**config.mk**
```make
export PLATFORM = ihp-sg13g2
export DESIGN_NAME = game_state_controller
export DESIGN_NICKNAME = d
export VERILOG_FILES = /design/src/rtl/game_state_controller.sv
export SDC_FILE = /design/constraint.sdc
export NUM_CORES = 1
export LEC_CHECK = 0
export BUFFER_PORTS_ARGS = -buffer_cell sg13g2_buf_2
export CAP_MARGIN = 20
export CELL_PAD_IN_SITES_DETAIL_PLACEMENT = 1
export CELL_PAD_IN_SITES_GLOBAL_PLACEMENT = 2
export CORE_AREA = 18 18 102 105
export CTS_CLUSTER_SIZE = 7
export DETAILED_ROUTE_END_ITERATION = 10
export DIE_AREA = 0 0 120 123
export GPL_TIMING_DRIVEN = 0
export HOLD_SLACK_MARGIN = 0.1
export PLACE_DENSITY_LB_ADDON = 0.1
export SLEW_MARGIN = 20
export SYNTH_ARGS = -nofsm -noshare
export SYNTH_HDL_FRONTEND = slang
export SYNTH_SLANG_ARGS = --single-unit
```
**constraint.sdc**
```tcl
create_clock -name pixelClock -period 2.35 [get_ports pixelClock]
set_clock_uncertainty 0.2 [all_clocks]
set_input_delay 0 -clock pixelClock [delete_from_list [all_inputs] [get_ports pixelClock]]
set_output_delay 0 -clock pixelClock [all_outputs]
set_load 0.02 [all_outputs]
```
**src/rtl/game_state_controller.sv**
```systemverilog
// game_state_controller
// Frame-rate sequencer for VGA air-hockey. It tracks both scores, the serve
// delay, pause and game-over, and drives gameState for the ball and paddle
// stages. Every state change happens on the one-cycle vSyncStart pulse, so
// the game advances exactly once per frame.
//
// Ports:
//   pixelClock               single clock domain
//   resetN                   asynchronous active-low reset
//   vSyncStart               one-cycle per-frame pulse; the only update enable
//   buttons[7:0]             bit0 = start, bit1 = pause, other bits unused
//   collisionBallScreenLeft  ball touches the left edge (computer scores)
//   collisionBallScreenRight ball touches the right edge (player scores)
//   gameState[7:0]           0 title, 1 playing, 2 point scored, 3 game over, 4 paused
//   playerScore[3:0]         player points
//   computerScore[3:0]       computer points
//   winner                   0 = player, 1 = computer (meaningful in game over)
//   serveSide                side that conceded the last point (0 left, 1 right)
module game_state_controller #(
  parameter int unsigned WIN_SCORE    = 7,
  parameter int unsigned SERVE_FRAMES = 60
) (
  input  logic       pixelClock,
  input  logic       resetN,
  input  logic       vSyncStart,
  input  logic [7:0] buttons,
  input  logic       collisionBallScreenLeft,
  input  logic       collisionBallScreenRight,
  output logic [7:0] gameState,
  output logic [3:0] playerScore,
  output logic [3:0] computerScore,
  output logic       winner,
  output logic       serveSide
);

  localparam logic [7:0] stateTitle       = 8'd0;
  localparam logic [7:0] statePlaying     = 8'd1;
  localparam logic [7:0] statePointScored = 8'd2;
  localparam logic [7:0] stateGameOver    = 8'd3;
  localparam logic [7:0] statePaused      = 8'd4;

  localparam logic [3:0] winScore  = 4'(WIN_SCORE);
  localparam logic [7:0] serveLoad = 8'(SERVE_FRAMES);

  logic [7:0] serveCounter;
  logic [1:0] prevButtons;

  logic [7:0] nextState;
  logic [7:0] nextServeCounter;
  logic [1:0] nextPrevButtons;
  logic [3:0] nextPlayerScore;
  logic [3:0] nextComputerScore;
  logic       nextWinner;
  logic       nextServeSide;

  logic       startPress;
  logic       pausePress;
  logic       leftOnly;
  logic       rightOnly;
  logic [3:0] playerInc;
  logic [3:0] computerInc;
  logic       unusedButtons;

  // Rising-edge press detection against the value seen on the previous frame
  assign startPress    = buttons[0] & ~prevButtons[0];
  assign pausePress    = buttons[1] & ~prevButtons[1];
  assign unusedButtons = ^buttons[7:2];

  // Simultaneous left and right hits cancel out and score nothing
  assign leftOnly  = collisionBallScreenLeft & ~collisionBallScreenRight;
  assign rightOnly = collisionBallScreenRight & ~collisionBallScreenLeft;

  assign playerInc   = playerScore + 4'd1;
  assign computerInc = computerScore + 4'd1;

  // State and datapath registers
  always_ff @(posedge pixelClock or negedge resetN) begin
    if (!resetN) begin
      gameState     <= stateTitle;
      playerScore   <= 4'd0;
      computerScore <= 4'd0;
      winner        <= 1'b0;
      serveSide     <= 1'b0;
      serveCounter  <= 8'd0;
      // Held buttons during reset must not look like a fresh press
      prevButtons   <= 2'b11;
    end else begin
      gameState     <= nextState;
      playerScore   <= nextPlayerScore;
      computerScore <= nextComputerScore;
      winner        <= nextWinner;
      serveSide     <= nextServeSide;
      serveCounter  <= nextServeCounter;
      prevButtons   <= nextPrevButtons;
    end
  end

  // Next-state and datapath update, gated by the frame pulse
  always_comb begin
    nextState         = gameState;
    nextServeCounter  = serveCounter;
    nextPrevButtons   = prevButtons;
    nextPlayerScore   = playerScore;
    nextComputerScore = computerScore;
    nextWinner        = winner;
    nextServeSide     = serveSide;

    if (vSyncStart) begin
      nextPrevButtons = buttons[1:0];
      case (gameState)
        stateTitle: begin
          if (startPress) begin
            nextPlayerScore   = 4'd0;
            nextComputerScore = 4'd0;
            nextServeCounter  = serveLoad;
            nextState         = statePointScored;
          end
        end
        statePlaying: begin
          if (pausePress) begin
            nextState = statePaused;
          end else if (leftOnly) begin
            nextComputerScore = computerInc;
            nextServeSide     = 1'b0;
            if (computerInc == winScore) begin
              nextWinner = 1'b1;
              nextState  = stateGameOver;
            end else begin
              nextServeCounter = serveLoad;
              nextState        = statePointScored;
            end
          end else if (rightOnly) begin
            nextPlayerScore = playerInc;
            nextServeSide   = 1'b1;
            if (playerInc == winScore) begin
              nextWinner = 1'b0;
              nextState  = stateGameOver;
            end else begin
              nextServeCounter = serveLoad;
              nextState        = statePointScored;
            end
          end
        end
        statePointScored: begin
          // Last serve frame releases play and leaves the counter at zero
          if (serveCounter == 8'd1) begin
            nextServeCounter = 8'd0;
            nextState        = statePlaying;
          end else begin
            nextServeCounter = serveCounter - 8'd1;
          end
        end
        statePaused: begin
          if (pausePress) begin
            nextState = statePlaying;
          end
        end
        stateGameOver: begin
          if (startPress) begin
            nextState = stateTitle;
          end
        end
        default: begin
          nextState = stateTitle;
        end
      endcase
    end
  end

endmodule

```
-- Word-level counts from Yosys, hierarchy flattened
Index checks and enable logic that the tools add are counted.
- register bits: 28
- input bits: 13
- output and inout port bits: 18
- logic and storage cells: 82
- add/subtract/negate cells: 3
- eq/ne operators: 20
- mux-type cells: 32
- bitwise logic cells: 9
- reduce and logical (&&, ||, !) cells: 11
- operators with widths (kind ; count):
    8-bit 2-to-1 mux ; 14
    8-bit one-hot mux with 5 select lines ; 1
    4-bit 2-to-1 mux ; 6
    8-bit one-hot mux with 3 select lines ; 1
    6-bit AND reduction ; 3
    8-bit by 1-bit == test with 1-bit output, second input constant ; 2
    8-bit by 2-bit == test with 1-bit output, second input constant ; 2
    2-bit inequality test, second input constant ; 8
    4-bit one-hot mux with 2 select lines ; 2
    3-bit inequality test, second input constant ; 3
    4-bit by 1-bit adder with 4-bit output, second input constant ; 2
    4-bit by 3-bit == test with 1-bit output, second input constant ; 2
    8-bit by 3-bit == test with 1-bit output, second input constant ; 1
    8-bit zero test ; 1
    1-bit 2-to-1 mux ; 8
    8-bit by 1-bit subtractor with 8-bit output, second input constant ; 1
    7-bit AND reduction ; 1
    2-bit nonzero test ; 3
    1-bit NOT ; 5
    5-bit AND reduction ; 1
    1-bit AND ; 4
    4-bit inequality test, second input constant ; 1
    4-bit AND reduction ; 1
    3-bit nonzero test ; 1
    2-bit by 1-bit inequality test with 1-bit output, second input constant ; 1

-- Depth between registers and ports, before layout
Gate-level depths: netlist of the first run.
- depth in word-level cells: 7
- gate-level depth with buffers: 7
- depth with buffers taken out: 5

-- Worst setup path before layout of the first run
Ideal clock, no wire load.
- path type: flip-flop to flip-flop
- from: reg gameState[1]
- to: reg playerScore[2]
- library setup time: 129 ps
- arrival: 913 ps
- data required time: 2021 ps
- slack: 1108 ps
- cell stages (with the launch flop): 8
- buffers on the path: 2
- period minus slack after synthesis: 1242 ps
- path through: dfrbpq_1 > buf_8 > nor2_2 > nand3_1 > a21o_1 > buf_4 > nand2b_2 > o21ai_1
- word-level cells in the longest chain between the ends: 3
- elaborated cells on any way between the ends: 9
- classes of those cells: 5 x eq/ne; 1 x mux; 3 x reduce/logical
- ends and longest elaborated chain (what ; line ; RTL):
    from (decl) ; 29 ; output logic [7:0] gameState,
    from (signal assigned) ; 79 ; gameState <= stateTitle;
    from (signal assigned) ; 88 ; gameState <= nextState;
    8-bit by 1-bit == test with 1-bit output or 8-bit zero test (tied branches) ; 110 ; case (gameState)
    2-bit inequality test (no source line) or 2-bit nonzero test (tied branches) ; n/a ;
    6-bit AND reduction (no source line) ; n/a ;
    to (signal assigned) ; 89 ; playerScore <= nextPlayerScore;
    to (decl) ; 30 ; output logic [3:0] playerScore,
Parallel ways exist; a longest one is shown, timed or not.
A chain may end at the register's enable or synchronous reset.

-- Worst setup path after layout of the first run
- from: in collisionBallScreenRight
- to: reg winner
- word-level cells in the longest chain between the ends: 4
- elaborated cells on any way between the ends: 8
- classes of those cells: 1 x eq/ne; 1 x mux; 3 x bitwise; 3 x reduce/logical
- ends and longest elaborated chain (what ; line ; RTL):
    from (decl) ; 28 ; input logic collisionBallScreenRight,
    1-bit NOT ; 70 ; assign leftOnly = collisionBallScreenLeft & ~collisionBallScreenRight;
    1-bit AND ; 70 ;
    2-bit by 1-bit inequality test with 1-bit output (no source line) or 2-bit nonzero test (tied branches) ; n/a ;
    6-bit AND reduction (no source line) ; n/a ;
    to (signal assigned) ; 91 ; winner <= nextWinner;
    to (decl) ; 32 ; output logic winner,
Parallel ways exist; a longest one is shown, timed or not.

==> results.txt, run 1 <==
The number of placement rows is 22. The share of the Yosys chip area taken by registers is 43.86%. Counting instances in the post-synthesis netlist gives the leading cell types as sg13g2_dfrbpq_1, sg13g2_o21ai_1, sg13g2_nor2_1. The detail-routed via count per cell came out at 6.239. The final global-route overflow total is 0. The maximum number of pins on one net before global-route repair is 9.

For the pin with the worst max-slew slack, the measured transition is 0.2763 ns. The leakage power summed over all cells came out at 0.2351 uW. The headroom to the max-slew limit came out at 88.98%. The count of buffers added by post-CTS timing repair for setup came out at 0. The number of buffers created by CTS is 5. The count of unresolved DRC violations after routing is 0. The depth of the CTS H-tree is 2. The clock sink total is 23. Cells with a size suffix above 1 make up 15.14% of the layout.

In this run the clock root is driven by a sg13g2_buf_4. The final weighted congestion in routability-driven placement came out at 0.5054. The worst hold slack is 0.09563 ns. The sum of internal, switching and leakage power came out at 1335 uW.

The global-route wire length before repair came out at 9.259 mm. Across the run, the number of max-cap violations was 0. The number of violations reported at the end of detailed-routing iteration 0 came out at 98. STA classifies the critical path endpoint as a register. The routed layout has 1360 vias.

The total detailed-routing wirelength came out at 5.709 mm. STA classifies the critical path startpoint as a primary input. The number of placed instances, taps included, is 200.

The number of buffers inserted by hold repair at cts came out at 12. The startpoint identified for the worst hold timing path is winner$_DFFE_PN0P_. The count of buffers from port buffering came out at 18. Grouping stages by cell kind, the critical path spends the most delay in buffers and inverters. The overall die area came out at 14760 um^2. Counting flops and latches in the post-synthesis netlist gives 23. The cell count after synthesis came out at 171. The synthesized netlist occupies a cell area of 2569 um^2. On the critical path, the stage with the largest delay is an instance of sg13g2_dlygate4sd3_1.

The number of tap cells added at floorplan came out at 0. The critical path is of the in2reg type. Setup violations remaining at the end of the flow were counted as 0. The via count of the first global-routing pass is 1405. The aggregate global-route resource usage came out at 5.590%.

TritonCTS built the clock tree. The setup slack at placement came out at 0.8786 ns. The most common cell in the synthesized netlist is sg13g2_dfrbpq_1. The max-slew violation count came out at 0. The area of the core is 6946 um^2. The startpoint of the worst setup timing path is collisionBallScreenRight. Setup repair after global routing left no endpoint under its margin. Walking the worst path, the cells encountered are dlygate4sd3_1 > buf_2 > nand2b_2 > dlygate4sd3_1 > nand2_1 > nand4_1 > dlygate4sd3_1 > nand2b_1 > dlygate4sd3_1 > a22oi_1. The detailed-router iteration count before antenna repair came out at 4. The largest stage delay on the critical path is 0.43 ns. The highest achievable clock rate came out at 439.9 MHz. In the final timing run, aggregate negative setup slack is 0 ns. The data arrival time at the worst-slack endpoint is 2.14 ns. The biggest fanout along the worst timing path is 6. Among the stages of the critical path, the cell type that occurs most often is sg13g2_dlygate4sd3_1. IR analysis of the VDD net gives a maximum drop of 2.666 mV. The biggest area contributor in the post-synthesis netlist is sg13g2_dfrbpq_1. The data required time of the worst path came out at 2.21 ns. The top cell type's share of synthesized area is 43.86%. The floorplan die height is 123 um. The worst path buffer plus inverter count came out at 5. The worst min-delay path class is reg2reg. The worst path meets setup with 0.07664 ns of slack.

In the synthesized netlist the dominant register cell turns out to be sg13g2_dfrbpq_1. Sorting the synthesized cells by area gives the leading types as sg13g2_dfrbpq_1, sg13g2_o21ai_1, sg13g2_a21o_1. The number of distinct library cells after synthesis came out at 30.

The number of cells in the finished layout apart from fillers is 218. The number of antenna-violating nets in the routed design came out at 0. The number of antenna violations at the first check in global routing is 0. Dividing the synthesized area by the synthesized cell count gives 15.02 um^2. Clock-pin slew was measured on the worst setup and hold paths at 0.04 ns. The chip width is 120 um. The maximum count of clock buffers along a single path came out at 2. The initial core utilization is 36.99%. Dividing the detail-routed wire length by the instance count gives 26.19 um.

After layout, the worst path uses 96.74% of the clock period. In this run the critical register-to-register path is launched from gameState[0]$_DFFE_PN0P_. The number of antenna repair diodes is 0.

The final layout net count came out at 232. The final hold violation count came out at 0. The filler cell count came out at 506. Once detailed placement completed, the half-perimeter wirelength came to 4.266 mm.

In this run the power density over the cells is 432.5 nW/um^2. The shortest clock period the worst path allows after layout is 2.273 ns. The number of max-fanout violations in the final report came out at 0.

The clock latency reported for the late side of the worst-skew pair came out at 0.20 ns. The layout overhead on the synthesized area came out at 20.13%. The flow ran to the end, and the final reports show no timing, DRC or antenna violations. Once the clock tree was built, the resizer swapped 0 gates to a different size. The number of warning messages in the yosys log came out at 1. The number of top-level pins is 31.
## layout make-up
| cell class | count | area [um^2] | share of cell area [%] |
|---|---|---|---|
| plain buffers | 9 | 107.1 | 3.469 |
| clock buffers | 5 | 72.58 | 2.352 |
| clock inverters | 1 | 5.443 | 0.1764 |
| inverters | 8 | 43.55 | 1.411 |
| multi-input cells | 130 | 1285 | 41.62 |
| flip-flops and latches | 23 | 1127 | 36.51 |
| tie cells | 5 | 36.29 | 1.176 |
| repair buffers | 37 | 410.1 | 13.29 |
## path summary, 6_finish.rpt
check | to | slack [ns] | depth (start not counted)
setup reg to reg | winner$_DFFE_PN0P_ | 0.18 | 8
max in group asynchronous | playerScore[1]$_DFFE_PN0P_ | 1.23 | 4
setup / recovery | winner$_DFFE_PN0P_ | 0.08 | 10
hold / removal | winner$_DFFE_PN0P_ | 0.1 | 2
hold reg to reg | winner$_DFFE_PN0P_ | 0.1 | 2
min in group asynchronous | prevButtons[1]$_DFFE_PN1P_ | 0.16 | 2
## worst min-delay path: stages (launching register included)
cell	delay (ns)
sg13g2_dfrbpq_1	0.18
sg13g2_inv_1	0.03
sg13g2_a22oi_1	0.05
## power by group
group / switching [uW] / internal, uW
Clock: 88.3 / 79.8
Combinational: 274 / 195
Sequential: 53.9 / 643
Total: 416 / 918
## logic make-up (layout without fill, tap and decap cells)
kind of cell | count (synthesis) | after routing | synth area share, %
xor+xnor | 3 | 3 | 1.695
mux | 2 | 2 | 1.412
simple gates | 77 | 77 | 27.05
buf+inv | 17 | 60 | 5.862
flops | 23 | 23 | 43.86
compound gates | 48 | 48 | 19.84
other cells | 1 | 5 | 0.2825
## registers in the layout, indices dropped and copies added, names as in the netlist
register / flops
serveCounter: 8
computerScore: 4
playerScore: 4
gameState: 3
prevButtons: 2
serveSide: 1
winner: 1
## per-layer routing
metal | GRT usage (%) | vias up | wire length, um
Metal1 | - | 701 | -
Metal2 | 14.26 | 631 | 3082
Metal3 | 8.655 | 28 | 2461
Metal4 | 0 | 0 | 164
Metal5 | 0 | - | 0
## cell usage in the layout, fill, tap and decap left out, types with 3 or more instances in the layout
cell                  count
sg13g2_nand2_1           13
sg13g2_and2_1             8
sg13g2_o21ai_1           19
sg13g2_nor4_1             3
sg13g2_nor2_1            16
sg13g2_a21oi_1           10
sg13g2_buf_1             12
sg13g2_buf_2             19
sg13g2_dlygate4sd3_1     12
sg13g2_inv_1              9
sg13g2_nor3_1             5
sg13g2_or2_1              4
sg13g2_nand2b_1          10
sg13g2_tielo              5
sg13g2_nand3_1            7
sg13g2_a221oi_1           5
sg13g2_dfrbpq_1          23
sg13g2_a21o_1            12
sg13g2_buf_4              6
## per-stage QoR
| step | utilization [%] | instance area, um^2 |
|---|---|---|
| after floorplan | - | 2598 |
| after global placement | 39.76 | 2762 |
| after detailed placement | 40.49 | 2812 |
| after CTS | 44.44 | 3086 |
| after global routing | 44.44 | 3086 |
| final | 44.44 | 3086 |
Note: power is estimated with default switching activity, not from simulation.
==> run 2, diff against run 1 <==
Settings changed: ABC_AREA from default to 1, CORE_AREA 18 18 102 105 to 18 18 107 110, DIE_AREA 0 0 120 123 to 0 0 125 128.
==> run 2 against run 1 <==
Net effect:
- sequential power grew 8.9%
- largest power group unchanged
- highest routed layer unchanged
- combinational power up 13%
- count of clock-buffer cells in the layout stayed put
- via count is 2.4% higher
- worst setup slack improved by 0.45 ns
==> results.txt, run 2 <==
Ranked by instance count, the synthesized netlist is headed by sg13g2_nand2_1, sg13g2_dfrbpq_1, sg13g2_nor2_1. The number of cells traversed by the worst hold path is 2 (unchanged). sg13g2_nand2_1 is the most common cell in the netlist.

The number of buffers created by CTS came out at 5 (unchanged). The mean instance size in the synthesized netlist is 12.57 um^2 (-16%). The area growth from synthesis to layout is 17.75%.

The worst hold path terminates at serveCounter[5]$_DFFE_PN0P_. Leaving out fill and tap cells, the most frequent cells in the layout are sg13g2_nand2_1, sg13g2_dfrbpq_1, sg13g2_inv_1, sg13g2_nor2_1. The top cell type's share of synthesized area is 41.13% (-2.7 points). The number of flip-flops in the largest register came out at 8 (unchanged). The number of buffers inserted by hold repair at cts came to 10 (-2). The root buffer cell chosen for the clock tree is sg13g2_buf_4. The shortest clock period the worst path allows after layout was 1.822 ns (-0.4514 ns).

The global-route wire length before repair came out at 8.964 mm (-3.2%). The maximum count of clock buffers along a single path came to 2 (unchanged). The count of unresolved DRC violations after routing was 0 (unchanged). The signal on the critical path passes through dlygate4sd3_1 > buf_2 > inv_1 > nand2_2 > dlygate4sd3_1 > nand2_1 > and2_1 > nand2_1 > nand2_1 > o21ai_1 > dlygate4sd3_1. The number of tap cells added at floorplan is 0 (unchanged). The sum of net half-perimeters after detailed placement is 4.155 mm (-2.6%). In the final layout, the registers with the most flip-flops are serveCounter x8, computerScore x4, playerScore x4. The reg-to-reg critical path endpoint is winner$_DFFE_PN0P_.

The final cycle utilization of the critical path came out at 77.53% (-19 points). The number of antenna-violating nets in the routed design is 0 (unchanged). The start-to-end type of the worst setup path is in2reg.

The area of the core came out at 8012 um^2 (+15%). The number of antenna repair diodes came out at 0 (unchanged). The clock slew seen by the registers of the worst setup and hold paths came out at 0.04 ns (about the same). The highest achievable clock rate is 548.9 MHz (+25%).

The path class of the tightest hold or removal check is reg2reg. In the synthesized netlist the dominant register cell turns out to be sg13g2_dfrbpq_1. The fraction of the core area covered by cells at the end of the flow was 40.26% (-4.2 points).

The cell area after placement is 2985 um^2 (+6.1%). The proportion of layout cells with a drive suffix above 1 is 15.21% (+0.072 points). The number of top-level pins came out at 31 (unchanged). The TritonCTS clock tree is done.

The final design area excluding fillers is 3226 um^2 (+4.5%). The biggest fanout along the worst timing path is 4 (-2). The number of antenna violations at the first check in global routing is 0 (unchanged). The clock sink total was 23 (unchanged). The detail-routed via count per cell came to 5.293 (-15%). The number of distinct library cells after synthesis is 22 (-27%). The largest stage delay on the critical path was 0.44 ns (about the same). The detailed-router iteration count before antenna repair came out at 4 (unchanged). The final layout net count is 277 (+19%). In the post-synthesis netlist, the biggest area contributors are sg13g2_dfrbpq_1, sg13g2_nand2_1, sg13g2_nand3_1. Among all stages on the critical path, the largest delay is contributed by sg13g2_dlygate4sd3_1. The critical path endpoint category is a register. The final hold violation count was 0 (unchanged). The average wire per cell in the routed design came to 20.56 um (-22%). The data arrival time at the worst-slack endpoint came to 1.70 ns (-0.44 ns).

The worst-case register-to-register setup slack came out at 0.68 ns (+0.50 ns). The run finished with clean final reports. The headroom to the max-slew limit came out at 90.38% (+1.4 points). Of all cell types, the one taking the most synthesized area is sg13g2_dfrbpq_1. The depth of the CTS H-tree came to 2 (unchanged). The leakage power summed over all cells is 0.2893 uW (+23%). The total detailed-routing wirelength came out at 5.406 mm (-5.3%). The post-synthesis register bit count is 23 (unchanged).

The number of max-fanout violations in the final report is 0 (unchanged). The power per cell area is 452.0 nW/um^2 (+4.5%). The final global-route overflow total came out at 0 (unchanged). The count of buffers from port buffering is 19 (+1). The part of the Yosys area used for sequential elements is 41.13% (-2.7 points). The worst register-to-register path begins at gameState[2]$_DFFE_PN0P_. The number of vias after detailed routing came out at 1392 (+2.4%).

The clock latency reported for the late side of the worst-skew pair came out at 0.20 ns (about the same). The final worst-path setup slack came out at 0.5280 ns (+0.4514 ns). The overall die area came out at 16000 um^2 (+8.4%).

The worst-case vdd ir drop came to 2.915 mV (+9.3%). The number of failing setup endpoints in the final timing report is 0 (unchanged). Leaving out fill and tap cells, the most frequent cell in the layout is sg13g2_nand2_1.

The final weighted congestion in routability-driven placement is 0.4977 (-1.5%). The aggregate global-route resource usage is 5.029% (-0.56 points). The setup slack at placement is 0.8944 ns (+0.01578 ns).

The length in cells of the worst reg-to-reg path came to 9 (+1). The data required time of the worst path came out at 2.23 ns (+0.02 ns). The max-capacitance violation count came to 0 (unchanged). The post-synthesis cell count is 218 (+27%). The count of buffers added by post-CTS timing repair for setup came to 0 (unchanged). The number of violations reported at the end of detailed-routing iteration 0 came out at 41 (-58%). The maximum number of pins on one net before global-route repair was 9 (unchanged). The chip width is 125 um (+4.2%).

The filler cell count came out at 603 (+19%). The number of warning messages in the yosys log is 1 (unchanged). The post-cts resize count is 0 (unchanged). The slew at the pin with the worst max-slew slack came out at 0.2411 ns (-0.03519 ns). The max-slew violation count came out at 0 (unchanged). Setup repair after global routing left no endpoint under its margin. The register with the most flip-flops in the final layout is serveCounter.

The number of placement rows is 24 (+9.1%). The floorplan die height came out at 128 um (+4.1%). The initial core utilization came out at 34.19% (-2.8 points). The via count of the first global-routing pass came out at 1511 (+7.5%). The post-synthesis instance area came out at 2740 um^2 (+6.6%). STA classifies the critical path startpoint as a primary input.

The setup TNS is 0 ns (unchanged). The origin of the worst min-delay path is serveCounter[5]$_DFFE_PN0P_.
## run 2: worst max-delay path by stage
stage,to,depth (start not counted),slack (ns),start
after global placement,playerScore[1]$_DFFE_PN0P_,7,0.95,gameState[2]$_DFFE_PN0P_
after floorplan,playerScore[1]$_DFFE_PN0P_,8,1.10,gameState[0]$_DFFE_PN0P_
final,winner$_DFFE_PN0P_,11,0.53,collisionBallScreenRight
after global routing,winner$_DFFE_PN0P_,10,0.45,collisionBallScreenRight
after detailed placement,playerScore[1]$_DFFE_PN0P_,8,0.89,gameState[2]$_DFFE_PN0P_
after CTS,winner$_DFFE_PN0P_,11,0.54,collisionBallScreenRight
## run 2: power breakdown
group,internal [uW],total (uW),switching [uW]
logic,215,528,313
clock network,79.9,171,90.9
registers,682,759,77.7
## run 2: cell type report
type                    instances  area (um^2)  area share, %
plain buffers                   6        81.65          2.531
clock buffers                   5        72.58          2.250
clock inverters                 1        5.443         0.1687
inverters                      22        132.5          4.106
multi-input cells             166         1392          43.14
flip-flops and latches         23         1127          34.93
tie cells                       5        36.29          1.125
repair buffers                 35        379.2          11.75
## run 2: cells by family (layout without fill, tap and decap cells)
kind of cell | Yosys count | after routing | share of synthesized area (%)
simple gates | 148 | 148 | 43.91
buf+inv | 28 | 69 | 7.815
flops | 23 | 23 | 41.13
compound gates | 14 | 14 | 4.636
xor+xnor | 3 | 3 | 1.589
other cells | 1 | 5 | 0.2649
mux | 1 | 1 | 0.6623
## run 2: per-stage QoR
| stage | instances | hold WS [ns] | power, uW |
|---|---|---|---|
| after CTS | 263 | 0.1168 | 1481 |
| after floorplan | 222 | -0.1282 | 1131 |
| after detailed placement | 247 | -0.04743 | 1290 |
| final | 263 | 0.1104 | 1458 |
| after global routing | 263 | 0.1377 | 1577 |
| after global placement | 241 | -0.05105 | 1286 |
## run 2: critical path, delay by kind of cell
kind            cells  cell delay, ns
buf+inv             5            1.32
simple gates        5            0.36
compound gates      1            0.04
## run 2: routing by layer
layer	routed length, um	up-vias	track usage (%)
Metal1	-	779	-
Metal2	2952	607	12.72
Metal4	15	0	0
Metal5	0	-	0
Metal3	2437	6	8.043
==> run 3, diff against run 2 <==
Settings changed: ABC_AREA 1 to 0, CORE_AREA 18 18 107 110 to 18 18 109 112, DIE_AREA 0 0 125 128 to 0 0 127 130.
Clock period 2.35 ns to 1.5 ns, I/O delays scaled along.
==> run 3 against run 2 <==
Net effect:
- sequential cell count unchanged
- count of clock-buffer cells in the layout unchanged
- non-clock buffer count increased by 8
- combinational power is 43% higher
- critical path depth decreased by 4
- routed wire length up 5.8%
==> results.txt, run 3 (synthesis gave the netlist of run 1 again) <==
The largest register by flop count is serveCounter. The number of max-fanout violations in the final report is 0 (unchanged). The number of flip-flops in the largest register came out at 8 (unchanged). Leaving out fill and tap cells, the most frequent cells in the layout are sg13g2_dfrbpq_1, sg13g2_buf_2, sg13g2_o21ai_1.

The initial core utilization was 31.22% (-3.0 points). The switching power share of the total was 31.37% (-1.7 points). The via count of the first global-routing pass came out at 1432 (-5.2%). The slew at the pin with the worst max-slew slack came out at 0.2651 ns (+0.02395 ns).

The power per cell area is 685.1 nW/um^2 (+52%). The wire length on Metal4 came to 57 um (+280%). The final weighted congestion in routability-driven placement came out at 0.4973 (about the same). The detail-routed via count per cell came out at 5.946 (+12%). The switching power was 666.9 uW (+38%).

The sum of internal, switching and leakage power is 2126 uW (+46%). The cell sitting at the root of the clock tree is a sg13g2_buf_4. The detailed-router iteration count before antenna repair was 5 (+1). The number of buffers created by CTS came to 5 (unchanged). The headroom to the max-slew limit came to 89.43% (-0.96 points). The count of buffers from port buffering is 18 (-1). The final layout net count came out at 235 (-15%).

The worst min-delay path class is reg2reg. The highest achievable clock rate came out at 706.8 MHz. The total detailed-routing wirelength is 5.719 mm (+5.8%). The global-route wire length before repair is 9.331 mm (+4.1%).

The part of the total power dissipated in combinational logic came out at 35.5% (-0.7 points). The area of the core came out at 8230 um^2 (+2.7%). The number of antenna violations at the first check in global routing is 0 (unchanged). Subtracting the final worst setup slack from the clock period gives 1.415 ns. The sort of element at the start of the critical path is a primary input. The max-slew violation count was 0 (unchanged). The portion of total power attributed to the clock network came out at 13.0% (+1.3 points). The total Metal3 wirelength after detailed routing came to 2.389 mm (-2.0%). The final cycle utilization of the critical path came out at 94.32%. The worst-case vdd ir drop came to 3.146 mV (+7.9%). The data arrival time at the worst-slack endpoint is 1.28 ns (-0.42 ns). The cell area after placement came to 2820 um^2 (-5.5%). The proportion of layout cells with a drive suffix above 1 came out at 16.74% (+1.5 points). The final design area excluding fillers is 3103 um^2 (-3.8%). The sum of net half-perimeters after detailed placement came out at 4.308 mm (+3.7%). The biggest fanout along the worst timing path came to 6 (+2).

The portion of total power attributed to sequential cells is 51.5% (-0.6 points). The number of antenna repair diodes came out at 0 (unchanged). The number of violations reported at the end of detailed-routing iteration 0 is 65 (+59%). The clock latency reported for the late side of the worst-skew pair came out at 0.20 ns (about the same). The final hold violation count is 0 (unchanged). TritonCTS built the clock tree. Leaving out fill and tap cells, the most frequent cell in the layout is sg13g2_dfrbpq_1. The depth of the CTS H-tree is 2 (unchanged).

The maximum count of clock buffers along a single path is 2 (unchanged). The clock slew seen by the registers of the worst setup and hold paths came out at 0.05 ns (about the same). The number of top-level pins came to 31 (unchanged).

The max-capacitance violation count came to 0 (unchanged). The data required time of the worst path came out at 1.37 ns (-0.86 ns). The clock sink total came out at 23 (unchanged).

The number of tap cells added at floorplan came to 0 (unchanged). The floorplan die height is 130 um (+1.6%). The maximum number of pins on one net before global-route repair is 9 (unchanged). The overall die area came out at 16510 um^2 (+3.2%). The largest registers in the layout are serveCounter x8, computerScore x4, playerScore x4.

The leakage power summed over all cells came out at 0.3155 uW (+9.1%). The wire length on Metal2 is 3.272 mm (+11%). The layout overhead on the synthesized area came out at 20.76%. The aggregate global-route resource usage was 5.031% (about the same). The start-to-end type of the worst setup path is in2reg.

The number of vias after detailed routing is 1314 (-5.6%). The chip width came out at 127 um (+1.6%). The final global-route overflow total came out at 0 (unchanged). STA classifies the critical path endpoint as a register. The number of antenna-violating nets in the routed design is 0 (unchanged).

The number of failing setup endpoints in the final timing report is 0 (unchanged). The run finished with clean final reports. The average wire per cell in the routed design came out at 25.88 um (+26%). The internal portion of total power came out at 1458 uW (+49%). The number of placement rows came out at 24 (unchanged). The count of unresolved DRC violations after routing is 0 (unchanged).
==> run 3: changes by cell type in the layout (fill, tap and decap cells not counted), moves of 5 or more <==
cell / previous run / this run
sg13g2_a221oi_1: 0 / 5
sg13g2_inv_1: 22 / 9
sg13g2_nor2_1: 22 / 16
sg13g2_buf_1: 11 / 16
sg13g2_o21ai_1: 4 / 19
sg13g2_a21o_1: 0 / 11
sg13g2_and2_1: 1 / 7
sg13g2_nand2_1: 77 / 13
sg13g2_nand3_1: 19 / 7
sg13g2_nand2_2: 7 / 2
==> run 3: critical path, cell delays in order <==
cell,delay (ns)
sg13g2_buf_8,0.05
sg13g2_buf_1,0.14
sg13g2_dlygate4sd3_1,0.46
sg13g2_nand3_1,0.17
sg13g2_a21o_2,0.22
sg13g2_or2_1,0.14
sg13g2_o21ai_1,0.10
==> run 3: through the flow <==
stage,std cells,hold slack (ns),worst slack [ns],util [%],setup TNS (ns)
final,221,0.09439,0.08527,37.70,0
after CTS,217,0.1001,0.001406,37.19,0
after global placement,193,-0.05068,0.1511,33.55,0
after detailed placement,201,-0.04839,0.02991,34.26,0
after floorplan,175,-0.1279,0.2581,-,0
after global routing,221,0.1155,-0.001374,37.70,-0.001374
==> run 3: layer usage <==
metal	global-route usage (%)	share of wire, %
Metal5	0	0
Metal4	0	1.0
Metal3	7.314	42
Metal2	13.46	57
==> run 3: final timing paths <==
path,start,endpoint,slack [ns],cells after the start
hold reg to reg,winner$_DFFE_PN0P_,winner$_DFFE_PN0P_,0.09,2
setup / recovery,vSyncStart,computerScore[1]$_DFFE_PN0P_,0.09,7
setup reg to reg,gameState[1]$_DFFE_PN0P_,serveCounter[6]$_DFFE_PN0P_,0.13,6
hold / removal,winner$_DFFE_PN0P_,winner$_DFFE_PN0P_,0.09,2
max in group asynchronous,resetN,prevButtons[0]$_DFFE_PN1P_,0.48,4
min in group asynchronous,resetN,serveCounter[4]$_DFFE_PN0P_,0.29,3
==> run 3: what timing repair did <==
action	in CTS	in global routing
hold buffers	10	0
setup buffers	0	4
setup endpoints to repair	0	11
gates resized for setup	0	4
endpoints found under the hold margin	14	0
==> run 3: power by group through the flow <==
| stage | Combinational [uW] | Sequential, uW | Clock [uW] |
|---|---|---|---|
| after detailed placement | 711 | 1100 | 0 |
| after floorplan | 442 | 1150 | 0 |
| after CTS | 741 | 1090 | 284 |
| after global placement | 660 | 1120 | 0 |
| after global routing | 844 | 1110 | 304 |
| final | 755 | 1090 | 277 |
==> run 3: cell type report <==
type | instances | area (um^2)
fill | 607 | 5127
multi-input combinational | 130 | 1295
sequential | 23 | 1127
timing repair buffer | 40 | 415.5
buffer | 9 | 107.1
clock buffer | 5 | 72.58
inverter | 8 | 43.55
tie | 5 | 36.29
clock inverter | 1 | 5.443
